===== config.mk =====
export PLATFORM = asap7
export DESIGN_NAME = guess_compare_fsm
export DESIGN_NICKNAME = d
export VERILOG_FILES = /design/src/rtl/guess_compare_fsm.sv
export SDC_FILE = /design/constraint.sdc
export NUM_CORES = 1
export LEC_CHECK = 0
export BUFFER_PORTS_ARGS = -buffer_cell BUFx2_ASAP7_75t_R
export CAP_MARGIN = 20
export CELL_PAD_IN_SITES_DETAIL_PLACEMENT = 1
export CELL_PAD_IN_SITES_GLOBAL_PLACEMENT = 2
export CORE_ASPECT_RATIO = 0.8
export CORE_MARGIN = 1
export CORE_UTILIZATION = 34
export CORNER = BC
export DETAILED_ROUTE_END_ITERATION = 8
export PLACE_DENSITY = 0.89
export SYNTH_ARGS = -nofsm -noshare
export SYNTH_HDL_FRONTEND = slang
export SYNTH_SLANG_ARGS = --single-unit

===== constraint.sdc =====
# times in ps, capacitances in fF
create_clock -name clk -period 321 [get_ports clk]
set_input_delay 48.15 -clock clk [delete_from_list [all_inputs] [get_ports clk]]
set_output_delay 48.15 -clock clk [all_outputs]
set_load 3 [all_outputs]

===== src/rtl/guess_compare_fsm.sv =====
// Number-guessing game controller: latches target/guess, drives the comparator, registers hints/win/lose.
// Optional attempt limit enabled by defining GUESS_LIMIT_EN.
module guess_compare_fsm #(
    parameter int unsigned MAX_TRIES = 7
) (
    input  logic       clk,
    input  logic       reset,
    input  logic [3:0] target,
    input  logic [3:0] guess,
    input  logic       load,
    input  logic       submit,
    input  logic       cmp_e,
    input  logic       cmp_x,
    input  logic       cmp_y,
    output logic [3:0] cmp_a,
    output logic [3:0] cmp_b,
    output logic       too_low,
    output logic       too_high,
    output logic       win,
    output logic       lose,
    output logic [3:0] tries,
    output logic       playing
);

    localparam logic [2:0] S_IDLE = 3'd0;
    localparam logic [2:0] S_PLAY = 3'd1;
    localparam logic [2:0] S_CMP  = 3'd2;
    localparam logic [2:0] S_WIN  = 3'd3;
`ifdef GUESS_LIMIT_EN
    localparam logic [2:0] S_LOSE = 3'd4;
`endif

    if (MAX_TRIES < 1 || MAX_TRIES > 15) begin : g_bad_max_tries
        $error("guess_compare_fsm: MAX_TRIES must be in 1..15");
    end

    logic [2:0] state;
    logic [3:0] target_q;
    logic [3:0] guess_q;
    logic       submit_d;
    logic       sub_rise;

    assign sub_rise = submit & ~submit_d;

    always_ff @(posedge clk or posedge reset) begin
        if (reset) begin
            state    <= S_IDLE;
            target_q <= '0;
            guess_q  <= '0;
            tries    <= '0;
            too_low  <= 1'b0;
            too_high <= 1'b0;
            submit_d <= 1'b0;
        end else begin
            submit_d <= submit;
            if (load) begin
                target_q <= target;
                tries    <= '0;
                too_low  <= 1'b0;
                too_high <= 1'b0;
                state    <= S_PLAY;
            end else begin
                case (state)
                    S_PLAY: begin
                        if (sub_rise) begin
                            guess_q <= guess;
                            if (tries != 4'd15) begin
                                tries <= tries + 4'd1;
                            end
                            state <= S_CMP;
                        end
                    end
                    // Comparator flags are combinational on cmp_a/cmp_b, so they are valid here.
                    S_CMP: begin
                        too_low  <= cmp_y;
                        too_high <= cmp_x;
                        if (cmp_e) begin
                            state <= S_WIN;
`ifdef GUESS_LIMIT_EN
                        end else if (tries == 4'(MAX_TRIES)) begin
                            state <= S_LOSE;
`endif
                        end else begin
                            state <= S_PLAY;
                        end
                    end
                    default: ;
                endcase
            end
        end
    end

    assign cmp_a   = guess_q;
    assign cmp_b   = target_q;
    assign win     = (state == S_WIN);
    assign playing = (state == S_PLAY) || (state == S_CMP);
`ifdef GUESS_LIMIT_EN
    assign lose    = (state == S_LOSE);
`else
    assign lose    = 1'b0;
`endif

endmodule


===== asap7_excerpts/config.mk =====
# From asap7/config.mk (excerpt)
# The design's config.mk overrides what is set with ?=.
export DONT_USE_CELLS          = *x1p*_ASAP7* *xp*_ASAP7*
export DONT_USE_CELLS          += SDF* ICG*
export PLACE_DENSITY ?= 0.60
export MIN_ROUTING_LAYER       ?= M2
export MIN_CLK_ROUTING_LAYER   ?= M4
export MAX_ROUTING_LAYER       ?= M7

===== asap7_excerpts/tech.lef =====
# From asap7/lef/asap7_tech_1x_201209.lef (excerpt)
LAYER M2
  TYPE ROUTING ;
  DIRECTION HORIZONTAL ;
  WIDTH 0.018 ;
  PITCH 0.045 0.036 ;
END M2
LAYER M3
  TYPE ROUTING ;
  DIRECTION VERTICAL ;
  PITCH 0.036 ;
  WIDTH 0.018 ;
END M3
LAYER M4
  TYPE ROUTING ;
  DIRECTION HORIZONTAL ;
  PITCH 0.048 ;
  WIDTH 0.024 ;
END M4
LAYER M5
  TYPE ROUTING ;
  DIRECTION VERTICAL ;
  PITCH 0.048 ;
  WIDTH 0.024 ;
END M5
LAYER M6
  TYPE ROUTING ;
  DIRECTION HORIZONTAL ;
  PITCH 0.064 ;
  WIDTH 0.032 ;
END M6
LAYER M7
  TYPE ROUTING ;
  DIRECTION VERTICAL ;
  PITCH 0.064 ;
  WIDTH 0.032 ;
  TYPE ROUTING ;
  DIRECTION VERTICAL ;
END M7
# From asap7/lef/asap7sc7p5t_28_R_1x_220121a.lef (excerpt)
SITE asap7sc7p5t
  CLASS CORE ;
  SIZE 0.054 BY 0.270 ;
END asap7sc7p5t

===== asap7_excerpts/setRC.tcl =====
# From asap7/setRC.tcl (excerpt)
# kohm/um and fF/um, for estimates until the routed wires are extracted.
set_layer_rc -layer M2 -resistance 4.62311E-02 -capacitance 1.84542E-01
set_layer_rc -layer M3 -resistance 3.63251E-02 -capacitance 1.53955E-01
set_layer_rc -layer M4 -resistance 2.03083E-02 -capacitance 1.89434E-01
set_layer_rc -layer M5 -resistance 1.93005E-02 -capacitance 1.71593E-01
set_layer_rc -layer M6 -resistance 1.18619E-02 -capacitance 1.76146E-01
set_layer_rc -layer M7 -resistance 1.25311E-02 -capacitance 1.47030E-01
set_wire_rc -signal -resistance 3.23151E-02 -capacitance 1.73323E-01
set_wire_rc -clock -resistance 5.13971E-02 -capacitance 1.44549E-01

===== asap7_excerpts/cells.lib =====
/* An excerpt, not the whole library; the values are those that the flow read. It holds, for a
   selection of cell families, the type with the most instances after synthesis (run 1). Some cells
   of the worst setup path after synthesis (run 1) are included. Delay tables are given for some
   arcs of that path, cut to the rows and columns near its slews and loads. All files have the units
   and conditions of the first. Other cells, attributes and tables are omitted. */
/* asap7/lib/NLDM/asap7sc7p5t_INVBUF_RVT_FF_nldm_220122.lib.gz */
library (asap7sc7p5t_INVBUF_RVT_FF_nldm_211120) {
  delay_model : table_lookup;
  capacitive_load_unit (1,ff);
  leakage_power_unit : "1pW";
  time_unit : "1ps";
  voltage_unit : "1V";
  input_threshold_pct_fall : 50;
  input_threshold_pct_rise : 50;
  nom_temperature : 0;
  nom_voltage : 0.77;
  output_threshold_pct_fall : 50;
  output_threshold_pct_rise : 50;
  slew_lower_threshold_pct_fall : 10;
  slew_lower_threshold_pct_rise : 10;
  slew_upper_threshold_pct_fall : 90;
  slew_upper_threshold_pct_rise : 90;
  operating_conditions (PVT_0P77V_0C) {
    process : 1;
    temperature : 0;
    voltage : 0.77;
  }
  lu_table_template (delay_template_7x7_x1) {
    variable_1 : input_net_transition;
    variable_2 : total_output_net_capacitance;
  }
  cell (BUFx2_ASAP7_75t_R) {
    area : 0.0729;
    pin (Y) {
      direction : output;
      function : "A";
      timing () {
        related_pin : "A";
        timing_sense : positive_unate;
        timing_type : combinational;
        cell_fall (delay_template_7x7_x1) {
          index_1 ("10, 20, 40");
          index_2 ("2.88, 5.76, 11.52, 23.04");
          values ( \
            "17.2451, 21.0313, 27.9712, 41.4448", \
            "20.3794, 24.1683, 31.066, 44.5322", \
            "25.2633, 29.1814, 36.1697, 49.6531" \
          );
        }
      }
    }
    pin (A) {
      direction : input;
      capacitance : 0.577042;
      rise_capacitance : 0.577042;
      fall_capacitance : 0.576706;
    }
  }
  cell (INVx1_ASAP7_75t_R) {
    area : 0.04374;
    leakage_power () {
      value : 32.6162;
    }
    pin (Y) {
      direction : output;
      function : "!A";
    }
    pin (A) {
      direction : input;
      capacitance : 0.683716;
      rise_capacitance : 0.683678;
      fall_capacitance : 0.683716;
    }
  }
}
/* asap7/lib/NLDM/asap7sc7p5t_OA_RVT_FF_nldm_211120.lib.gz */
library (asap7sc7p5t_OA_RVT_FF_nldm_211120) {
  cell (OA21x2_ASAP7_75t_R) {
    area : 0.10206;
    leakage_power () {
      value : 118.393;
    }
    pin (Y) {
      direction : output;
      function : "(A1 * B) + (A2 * B)";
    }
    pin (A1) {
      direction : input;
      capacitance : 0.618357;
      rise_capacitance : 0.61012;
      fall_capacitance : 0.618357;
    }
    pin (A2) {
      direction : input;
      capacitance : 0.64849;
      rise_capacitance : 0.64849;
      fall_capacitance : 0.648421;
    }
    pin (B) {
      direction : input;
      capacitance : 0.636321;
      rise_capacitance : 0.636321;
      fall_capacitance : 0.629252;
    }
  }
}
/* asap7/lib/NLDM/asap7sc7p5t_SIMPLE_RVT_FF_nldm_211120.lib.gz */
library (asap7sc7p5t_SIMPLE_RVT_FF_nldm_250407) {
  lu_table_template (delay_template_7x7) {
    variable_1 : input_net_transition;
    variable_2 : total_output_net_capacitance;
  }
  cell (NAND2x1_ASAP7_75t_R) {
    area : 0.08748;
    cell_leakage_power : 73.0228;
    leakage_power () {
      value : 73.0228;
    }
    pin (Y) {
      direction : output;
      function : "(!A) + (!B)";
    }
    pin (A) {
      direction : input;
      capacitance : 1.07898;
      rise_capacitance : 1.07898;
      fall_capacitance : 1.04531;
    }
    pin (B) {
      direction : input;
      capacitance : 1.08055;
      rise_capacitance : 1.07894;
      fall_capacitance : 1.08055;
    }
  }
  cell (OR5x1_ASAP7_75t_R) {
    area : 0.11664;
    cell_leakage_power : 60.5018;
    leakage_power () {
      value : 60.5018;
    }
    pin (Y) {
      direction : output;
      function : "(A) + (B) + (C) + (D) + (E)";
    }
    pin (A) {
      direction : input;
      capacitance : 0.56734;
      rise_capacitance : 0.56734;
      fall_capacitance : 0.565436;
    }
    pin (B) {
      direction : input;
      capacitance : 0.522478;
      rise_capacitance : 0.511084;
      fall_capacitance : 0.522478;
    }
    pin (C) {
      direction : input;
      capacitance : 0.520474;
      rise_capacitance : 0.508527;
      fall_capacitance : 0.520474;
    }
    pin (D) {
      direction : input;
      capacitance : 0.52088;
      rise_capacitance : 0.508005;
      fall_capacitance : 0.52088;
    }
    pin (E) {
      direction : input;
      capacitance : 0.561649;
      rise_capacitance : 0.547954;
      fall_capacitance : 0.561649;
    }
  }
  cell (XOR2x2_ASAP7_75t_R) {
    area : 0.16038;
    pin (Y) {
      direction : output;
      function : "(A * !B) + (!A * B)";
      timing () {
        related_pin : "B";
        timing_sense : non_unate;
        timing_type : combinational;
        cell_rise (delay_template_7x7) {
          index_1 ("10, 20, 40");
          index_2 ("2.88, 5.76, 11.52");
          values ( \
            "28.0178, 32.4869, 40.5247", \
            "30.9757, 35.4471, 43.4804", \
            "35.3928, 39.8584, 47.8967" \
          );
        }
      }
    }
    pin (A) {
      direction : input;
      capacitance : 0.995826;
      rise_capacitance : 0.918719;
      fall_capacitance : 0.995826;
    }
    pin (B) {
      direction : input;
      capacitance : 1.08174;
      rise_capacitance : 1.08174;
      fall_capacitance : 1.0752;
    }
  }
}
/* asap7/lib/NLDM/asap7sc7p5t_SEQ_RVT_FF_nldm_220123.lib */
library (asap7sc7p5t_SEQ_RVT_FF_nldm_220123) {
  lu_table_template (delay_template_7x7) {
    variable_1 : input_net_transition;
    variable_2 : total_output_net_capacitance;
  }
  cell (DFFASRHQNx1_ASAP7_75t_R) {
    area : 0.37908;
    leakage_power () {
      value : 190.671;
    }
    pin (QN) {
      direction : output;
      function : "IQN";
      timing () {
        related_pin : "CLK";
        timing_sense : non_unate;
        timing_type : rising_edge;
        cell_fall (delay_template_7x7) {
          index_1 ("5, 10");
          index_2 ("2.88, 5.76");
          values ( \
            "46.7566, 56.3899", \
            "48.2945, 57.9249" \
          );
        }
      }
    }
    pin (CLK) {
      direction : input;
      capacitance : 0.503152;
      rise_capacitance : 0.503152;
      fall_capacitance : 0.502958;
    }
    pin (D) {
      direction : input;
      capacitance : 0.623429;
      rise_capacitance : 0.623429;
      fall_capacitance : 0.620511;
    }
    pin (RESETN) {
      direction : input;
      capacitance : 0.802909;
      rise_capacitance : 0.802909;
      fall_capacitance : 0.800303;
    }
    pin (SETN) {
      direction : input;
      capacitance : 1.16446;
      rise_capacitance : 1.16211;
      fall_capacitance : 1.16446;
    }
    ff (IQN,IQNN) {
      clear : "!SETN";
      clocked_on : "CLK";
      next_state : "!D";
      preset : "!RESETN";
    }
  }
}

# Word-level counts from Yosys, hierarchy flattened
# Cells that the tools add are included.
# op_classes
bitwise_logic,3
eq_ne,5
n_reduce_logical,9
add_sub_neg,1
mux,12
# ops
cell,count
4-bit 2-to-1 mux,4
2-bit nonzero test,4
"3-bit by 2-bit equality test with 1-bit output, second input constant",2
3-bit 2-to-1 mux,2
3-bit case mux with 2 select lines,1
3-bit AND reduction,2
"4-bit by 1-bit adder with 4-bit output, second input constant",1
1-bit 2-to-1 mux,4
"4-bit != test, second input constant",1
"3-bit by 1-bit equality test with 1-bit output, second input constant",1
"3-bit != test, second input constant",1
3-bit nonzero test,1
2-bit 2-to-1 mux,1
1-bit inverter,2
2-bit AND reduction,1
1-bit AND,1
1-bit logical OR,1
# totals
word_cells,37
ff_bits,18

# Depth between registers and ports, before layout
# Gate-level depths: netlist (run 1).
# logic_depth
ltp_word,5
ltp_mapped,4
mapped_depth_nobuf,3

# Worst setup path after synthesis (run 1)
# Ideal clock, no wire load.
# synth_timing
kind,reg-to-output
from,reg state[0]
to,out playing
arrival_time_ps,104.3
path_stages_with_launch,3
slack_ps,168.5
t_required_ps,272.8
path_cell_list,DFFASRHQNx1 -> BUFx2 -> XOR2x2
# synth_via
elab_chain_len,2
word_cells_on_any_way,3
cone_classes,eq/ne (2); reduce/logical (1)
# synth_lines
item,line_no,rtl
"start, declared",37,logic [2:0] state;
"start signal, assigned",47,state <= S_IDLE;
"start signal, assigned",61,state <= S_PLAY;
"start signal, assigned",70,state <= S_CMP;
3-bit by 1-bit equality test with 1-bit output / 3-bit by 2-bit equality test with 1-bit output (equally long branches),96,assign playing = (state == S_PLAY) || (state == S_CMP);
1-bit logical OR *,96,
"end, declared",22,output logic playing
# Every way passes the cells marked *; elsewhere a longest branch is shown, timed or not.

# Worst setup path after layout (run 1)
# Same ends and word-level chain as after synthesis.

# The excerpt's cells in the synthesized netlist (run 1)
# synth_cells_by_type
cell,count,area_um2
INVx1,18,0.787
DFFASRHQNx1,17,6.444
OA21x2,11,1.123
OR5x1,6,0.700
NAND2x1,5,0.437
BUFx2,2,0.146
XOR2x2,1,0.160
other types (16),23,2.522
total,83,12.320

# Cell delays on the worst setup path before layout (run 1)
# Ideal clock, no wire load.
# synth_path_start
kind,reg-to-output
launch_clock_arrival_ps,0.0
# synth_arcs
cell,arc,edge_in_out,in_slew_ps,output_load_fF,cell_delay_ps,t_out_ps
DFFASRHQNx1,CLK -> QN,rise -> fall,0.0,2.91,45.3,45.3
BUFx2,A -> Y,fall -> fall,27.0,7.15,27.6,72.9
XOR2x2,B -> Y,fall -> rise,21.0,3.00,31.4,104.3
# synth_path_end
arrival_time_ps,104.3
t_required_ps,272.9
slack_ps,168.5

==> key figures, run 1 <==
Critical path
  – Cell Chain, Critical Path: XOR2x2, BUFx2
  – Startpoint Class: flop
  – Reg-to-reg slack, setup: 155 ps
  – Critical Path AT: 163 ps
  – WS Path Type: reg -> out
  – Cell family with most CP delay: flip-flops
  – Worst Setup End Kind: output pin
  – Worst path slowest cell: DFFASRHQNx1
  – Largest stage delay, worst path: 75 ps
  – Critical Path RT: 273 ps
  – Worst path buffer plus inverter count: 1
  – Crit Path Max Fanout: 14

Power
  – Reg power frac: 46.2%
  – Worst ir drop on vdd: 2.32 mV
  – Pwr Density: 10,200 nW/um2
  – Leakage: 7.03 nW
  – Switching power total: 0.0566 mW
  – Final Power: 0.166 mW
  – Logic pwr share: 28.7%
  – Sw Ratio: 34.2%
  – Internal: 0.109 mW
  – Clock power share: 25.1%

Timing
  – Final period utilization: 65.9%
  – Setup violators final: 0
  – Final setup margin: 110 ps
  – Clock Skew: 2.30 ps
  – Hold WS: 14.7 ps
  – Worst slew pin tran: 105 ps
  – Slew headroom: 67.1%
  – Final Slew Violations: 0
  – Hold Violations, Final: 0
  – Fmax: 4730 MHz
  – Final Critical Period: 211 ps
  – RSZ-0062 raised after global routing: false
  – TNS Setup: 0 ps

Floorplan
  – Die area: 64.5 um2
  – Die X: 8.73 um
  – Core box area: 34.4 um2
  – Top Ports: 32
  – Initial Utilization: 35.9%
  – Die Ht: 7.38 um
  – # rows: 19

Cells and area
  – Area delta synth->final: 31.7%
  – Final #Nets: 145
  – Share of cells above drive strength 1: 41.9%
  – FILL cells: 253
  – Antenna diodes: 0

Clock tree
  – Root buffer cell: BUFx2
  – Worst-path clk slew: 21 ps
  – Post-CTS Hold Buffers: 0
  – Cts repair resizes: 0
  – CTS Sinks: 17
  – TritonCTS clock tree: built
  – Clock latency on the worst-skew pair: 33 ps
  – Depth of the CTS H-tree: 1
  – Setup bufs post-CTS: 0
  – Clk buf depth: 2
  – Total clock buffers created by CTS: 3

GRT
  – GR Overflow Total: 0
  – Vias in the first global route: 954
  – Largest net degree at the start of global routing: 18
  – First-pass GRT wire length: 406 um
  – Global-route usage over all layers: 5.12%

Placed design
  – Dpl hpwl: 204 um
  – Buffers added on ports: 30
  – GPL Wtd Cong: 0.457
  – Pre-CTS setup slack: 136 ps

Logic synthesis
  – Distinct cells, synth: 23
  – Mapped Area: 12.3 um2
  – Synthesized area per cell: 0.148 um2
  – Area contributors post-synth: DFFASRHQNx1, OA21x2, INVx1
  – Area share of the largest cell type after synthesis: 52.3%
  – Sequential fraction of the synthesis area: 52.3%
  – Synthesized flop and latch total: 17
  – Syn. warnings: 1
  – Area leader, netlist: DFFASRHQNx1
  – Synthesized instance count: 83

Route
  – Via/cell ratio: 5.71
  – Iter 0 DRT Violations: 8
  – ANT nets after route: 0
  – Post-route DRC: 0
  – TritonRoute pass-1 iters: 2
  – WL per Instance: 1.51 um
  – WL final: 253 um
  – Vias: 953

Min path
  – Worst min path class: in -> reg

Flow run
  – Max cap viols: 0

Status
  – Status: finished, final reports clean
-- layout make-up --
type | count | area [um2] | area share [%]
Tie cell | 18 | 0.787 | 4.85
Tap cell | 38 | 1.11 | 6.83
Multi-Input combinational cell | 41 | 4.55 | 28.0
Timing Repair Buffer | 30 | 2.19 | 13.5
Inverter | 19 | 0.860 | 5.30
Clock buffer | 4 | 0.292 | 1.80
Sequential cell | 17 | 6.44 | 39.7
-- synthesized netlist by cell type (all sizes together) --
cell type and instances:
INV 19, DFFASRHQN 17, OA21 11, NAND2 6
OR5 6, BUF 4, OA211 4, AND3 2
AO21 2, AOI221 2, NOR2 2, AND2 1
AND4 1, AO32 1, NOR3 1, OR4 1
TIEHI 1, TIELO 1, XOR2 1
-- flip-flops by register name, summed over array words and instances (netlist names) --
register and flops:
too_high 1, cmp_b 4, cmp_a 4, state 2, tries 4, submit_d 1, too_low 1
-- metal layers --
layer  up-vias  GRT usage [%]  wire (um)  share of wire [%]
M1         352              -          -                  -
M2         524           9.83         91                 36
M3          55           10.3        122                 48
M4          22           1.65         21                8.3
M5           0           3.57         18                7.1
M6           0              0          0                  0
M7           -              0          0                  0
-- metrics by stage --
stage | instance area (um2) | utilization [%] | cells
floorplan | 13.0 | - | 99
global placement | 15.9 | 46.4 | 163
detailed placement | 15.9 | 46.4 | 163
CTS | 16.2 | 47.2 | 167
global route | 16.2 | 47.2 | 167
finish | 16.2 | 47.2 | 167
-- worst paths after layout --
path,startpoint,endpoint,cells after the start
setup / recovery,state[0],playing,2
hold / removal,submit,submit_d,1
setup reg to reg,state[0],tries[3],3
hold reg to reg,cmp_b[0],cmp_b[0],2
max in group asynchronous,reset,too_low,2
min in group asynchronous,reset,tries[2],2
-- power groups by stage --
stage                     clock network [mW]  registers, mW  logic, mW
after floorplan                            0         0.0768     0.0346
after global placement                     0         0.0782     0.0475
after detailed placement                   0         0.0785     0.0479
after CTS                             0.0418         0.0766     0.0480
after global routing                  0.0438         0.0770     0.0500
final                                 0.0416         0.0765     0.0476
-- cell families after synthesis --
logic type,count (synthesis),synth area share [%]
AO/OA/AOI/OAI,20,18.6
XOR/XNOR,1,1.30
buffers and inverters,23,10.1
flip-flops,17,52.3
other,2,0.710
AND/OR/NAND/NOR,20,17.0
-- cell usage in the layout, fill, tap and decap left out --
cell type,netlist,final
BUFx2,2,34
INVx1,18,18
DFFASRHQNx1,17,17
TIEHIx1,1,17
OA21x2,11,11
OR5x1,6,6
NAND2x1,5,5
OA211x2,4,4
AND3x1,2,2
NOR2x1,2,2
AOI221x1,2,2
AO21x1,2,2
AND2x2,1,1
INVx3,1,1
NAND2x2,1,1
NOR3x1,1,1
OR4x1,1,1
AND4x2,1,1
AO32x1,1,1
XOR2x2,1,1
TIELOx1,1,1
(Power assumes the default switching activity.)
==> run 2: changes to the inputs <==
--- a/config.mk
+++ b/config.mk
@@ -5,16 +5,17 @@
 export SDC_FILE = /design/constraint.sdc
 export NUM_CORES = 1
 export LEC_CHECK = 0
+export ABC_AREA = 1
 export BUFFER_PORTS_ARGS = -buffer_cell BUFx2_ASAP7_75t_R
 export CAP_MARGIN = 20
 export CELL_PAD_IN_SITES_DETAIL_PLACEMENT = 1
 export CELL_PAD_IN_SITES_GLOBAL_PLACEMENT = 2
 export CORE_ASPECT_RATIO = 0.8
 export CORE_MARGIN = 1
-export CORE_UTILIZATION = 34
+export CORE_UTILIZATION = 32
 export CORNER = BC
 export DETAILED_ROUTE_END_ITERATION = 8
-export PLACE_DENSITY = 0.89
+export PLACE_DENSITY = 0.85
 export SYNTH_ARGS = -nofsm -noshare
 export SYNTH_HDL_FRONTEND = slang
 export SYNTH_SLANG_ARGS = --single-unit
==> constraint.sdc (replaced) <==
# times in ps, capacitances in fF
create_clock -name clk -period 200 [get_ports clk]
set_input_delay 30 -clock clk [delete_from_list [all_inputs] [get_ports clk]]
set_output_delay 30 -clock clk [all_outputs]
set_load 3 [all_outputs]
==> run 2 against run 1 <==
  * Clock skew about the same
  * Routed wire length decreased by 6.3%
  * Critical endpoint unchanged
  * Critical path depth up 2
  * Synthesized area increased by 6.0%
  * Sequential share of layout area is 2.9 points lower
  * Flip-flop and latch count unchanged
  * Sequential power increased by 66%
  * Design area up 7.8%
  * Highest routed layer unchanged
  * Worst setup slack lost 95 ps
==> key figures, run 2 <==
Clock tree
  – Root buffer cell: BUFx2
  – TritonCTS clock tree: built
  – Cts repair resizes: 0
  – Setup bufs post-CTS: 0
  – CTS Sinks: 17
  – Clock latency on the worst-skew pair: 33 ps
  – Clk buf depth: 2
  – Depth of the CTS H-tree: 1
  – Worst-path clk slew: 22 ps
  – Post-CTS Hold Buffers: 1
  – Total clock buffers created by CTS: 3

Timing
  – RSZ-0062 raised after global routing: false
  – Worst slew pin tran: 103 ps
  – Hold WS: 6.48 ps
  – Hold Violations, Final: 0
  – Final Slew Violations: 0
  – Final Critical Period: 186 ps
  – Slew headroom: 67.8%
  – TNS Setup: 0 ps
  – Clock Skew: 2.35 ps
  – Setup violators final: 0
  – Fmax: 5390 MHz
  – Final period utilization: 92.8%

Min path
  – Worst Min Path Start: guess[2]
  – Worst min path class: in -> reg
  – Worst hold path depth: 3
  – Min-Delay Endpoint: cmp_a[2]

Route
  – TritonRoute pass-1 iters: 2
  – Post-route DRC: 0
  – Vias: 902
  – ANT nets after route: 0
  – Iter 0 DRT Violations: 10
  – WL per Instance: 1.29 um
  – WL final: 237 um
  – Via/cell ratio: 4.90

Status
  – Status: finished, final reports clean

Floorplan
  – Die Ht: 7.71 um
  – Die area: 70.5 um2
  – # rows: 20
  – Die X: 9.14 um
  – Top Ports: 32
  – Core box area: 38.2 um2
  – Initial Utilization: 34.2%

Critical path
  – RR Endpoint: cmp_a[2]
  – Crit Path Max Fanout: 4
  – Critical R2R Launch: state[0]
  – Critical Path AT: 156 ps
  – Critical Path RT: 170 ps
  – WS Path Type: reg -> out
  – Worst Setup End Kind: output pin
  – Reg-to-reg slack, setup: 34 ps
  – Startpoint Class: flop
  – R2R cell count: 6

Power
  – Pwr Density: 17,300 nW/um2
  – Switching power total: 0.102 mW
  – Reg power frac: 41.9%
  – Final Power: 0.303 mW
  – Sw Ratio: 33.7%
  – Leakage: 7.78 nW
  – Worst ir drop on vdd: 3.47 mV
  – Logic pwr share: 26.9%
  – Clock power share: 31.3%
  – Internal: 0.201 mW

Logic synthesis
  – Simple-Gate Fraction of Synth Area: 26.5%
  – Area share of the largest cell type after synthesis: 49.3%
  – Synthesized flop and latch total: 17
  – Sequential fraction of the synthesis area: 49.3%
  – Area leader, netlist: DFFASRHQNx1
  – Syn. warnings: 1
  – Post-synthesis adder-cell area fraction: 0%
  – Synth top cells by count: INVx1, DFFASRHQNx1, NOR2x1
  – Top-count cell post-synth: INVx1
  – Area contributors post-synth: DFFASRHQNx1, NOR2x1, NAND2x1
  – Distinct cells, synth: 20
  – Post-synthesis compound-gate area fraction: 15.4%
  – Ys async rst share: 100%
  – Synthesized instance count: 95
  – Largest family of logic cells by synthesized area: simple AND/OR/NAND/NOR gates
  – Synthesized area per cell: 0.138 um2
  – Post-synthesis xor/xnor area fraction: 0%
  – Mapped Area: 13.1 um2
  – Predominant post-synthesis flop cell: DFFASRHQNx1

Cells and area
  – Most frequent cells in the layout: BUFx2, INVx1, DFFASRHQNx1, TIEHIx1, NOR2x1
  – Most common cell after layout, fill and taps aside: BUFx2
  – FILL cells: 270
  – Final #Nets: 160
  – Antenna diodes: 0
  – Fin util: 45.8%
  – Share of cells above drive strength 1: 31.9%
  – Area delta synth->final: 33.9%

GRT
  – Vias in the first global route: 977
  – Largest net degree at the start of global routing: 18
  – Global-route usage over all layers: 4.66%
  – Grt M3 use: 8.77%
  – GR Overflow Total: 0
  – M4 Use GR: 2.38%
  – GRT M2 Usage: 10.3%
  – Gr busiest metal: M2
  – First-pass GRT wire length: 426 um

Placed design
  – GPL Wtd Cong: 0.482
  – Buffers added on ports: 30
  – Dpl hpwl: 200 um

Flow run
  – Max cap viols: 0
[run 2: changes by cell type after synthesis, moves of 2 or more]
cell / change
OA21x2: -9
OAI21x1: +4
NAND2x1: +7
AOI21x1: +5
OA211x2: -4
AOI221x1: -2
AND2x2: +2
OR5x1: -6
AO21x1: +2
NOR2x1: +13
AO22x1: +2
NAND2x2: +2
[run 2: final cells by class]
class	count	area, um2	share of cell area, %
Sequential cell	17	6.44	36.8
Multi-Input combinational cell	54	5.47	31.3
Tap cell	40	1.17	6.67
Inverter	20	0.919	5.25
Timing Repair Buffer	31	2.26	12.9
Clock buffer	4	0.452	2.58
Tie cell	18	0.787	4.50
[run 2: layer usage]
metal	share of wire [%]	wire, um
M5	5.1	12
M2	43	102
M3	44	105
M6	0	0
M7	0	0
M4	7.2	17
[run 2: logic make-up after synthesis]
family                 Yosys count
AO/OA/AOI/OAI                   18
buffers and inverters           22
flip-flops                      17
other                            2
AND/OR/NAND/NOR                 36
[run 2: power by group through the flow]
stage          Sequential [mW]  Combinational, mW  Clock, mW
5_1_grt                  0.128             0.0861      0.102
4_1_cts                  0.127             0.0825     0.0973
2_1_floorplan            0.128             0.0563          0
3_5_place_dp             0.130             0.0820          0
3_3_place_gp             0.130             0.0810          0
6_report                 0.127             0.0813     0.0946
[run 2: metrics by stage]
| step | cell area, um2 | setup WS (ps) | std cells |
|---|---|---|---|
| 2_1_floorplan | 13.8 | 45.0 | 111 |
| 3_3_place_gp | 17.0 | 40.1 | 179 |
| 3_5_place_dp | 17.0 | 35.1 | 179 |
| 4_1_cts | 17.5 | 13.0 | 184 |
| 5_1_grt | 17.5 | 6.33 | 184 |
| 6_report | 17.5 | 14.5 | 184 |
[run 2: worst max-delay path by stage]
stage	startpoint	end	slack [ps]	depth (start not counted)
final	state[1]	playing	14	4
after global routing	state[1]	playing	6	4
after CTS	state[1]	playing	13	4
after detailed placement	state[0]	cmp_a[0]	35	6
after global placement	state[0]	cmp_a[3]	40	6
after floorplan	state[0]	cmp_a[0]	45	6
[run 2: worst max-delay path, stage by stage (launching register included)]
cell	delay [ps]
DFFASRHQNx1	56
INVx1	21
NAND2x1	17
NAND2x1	11
BUFx2	17
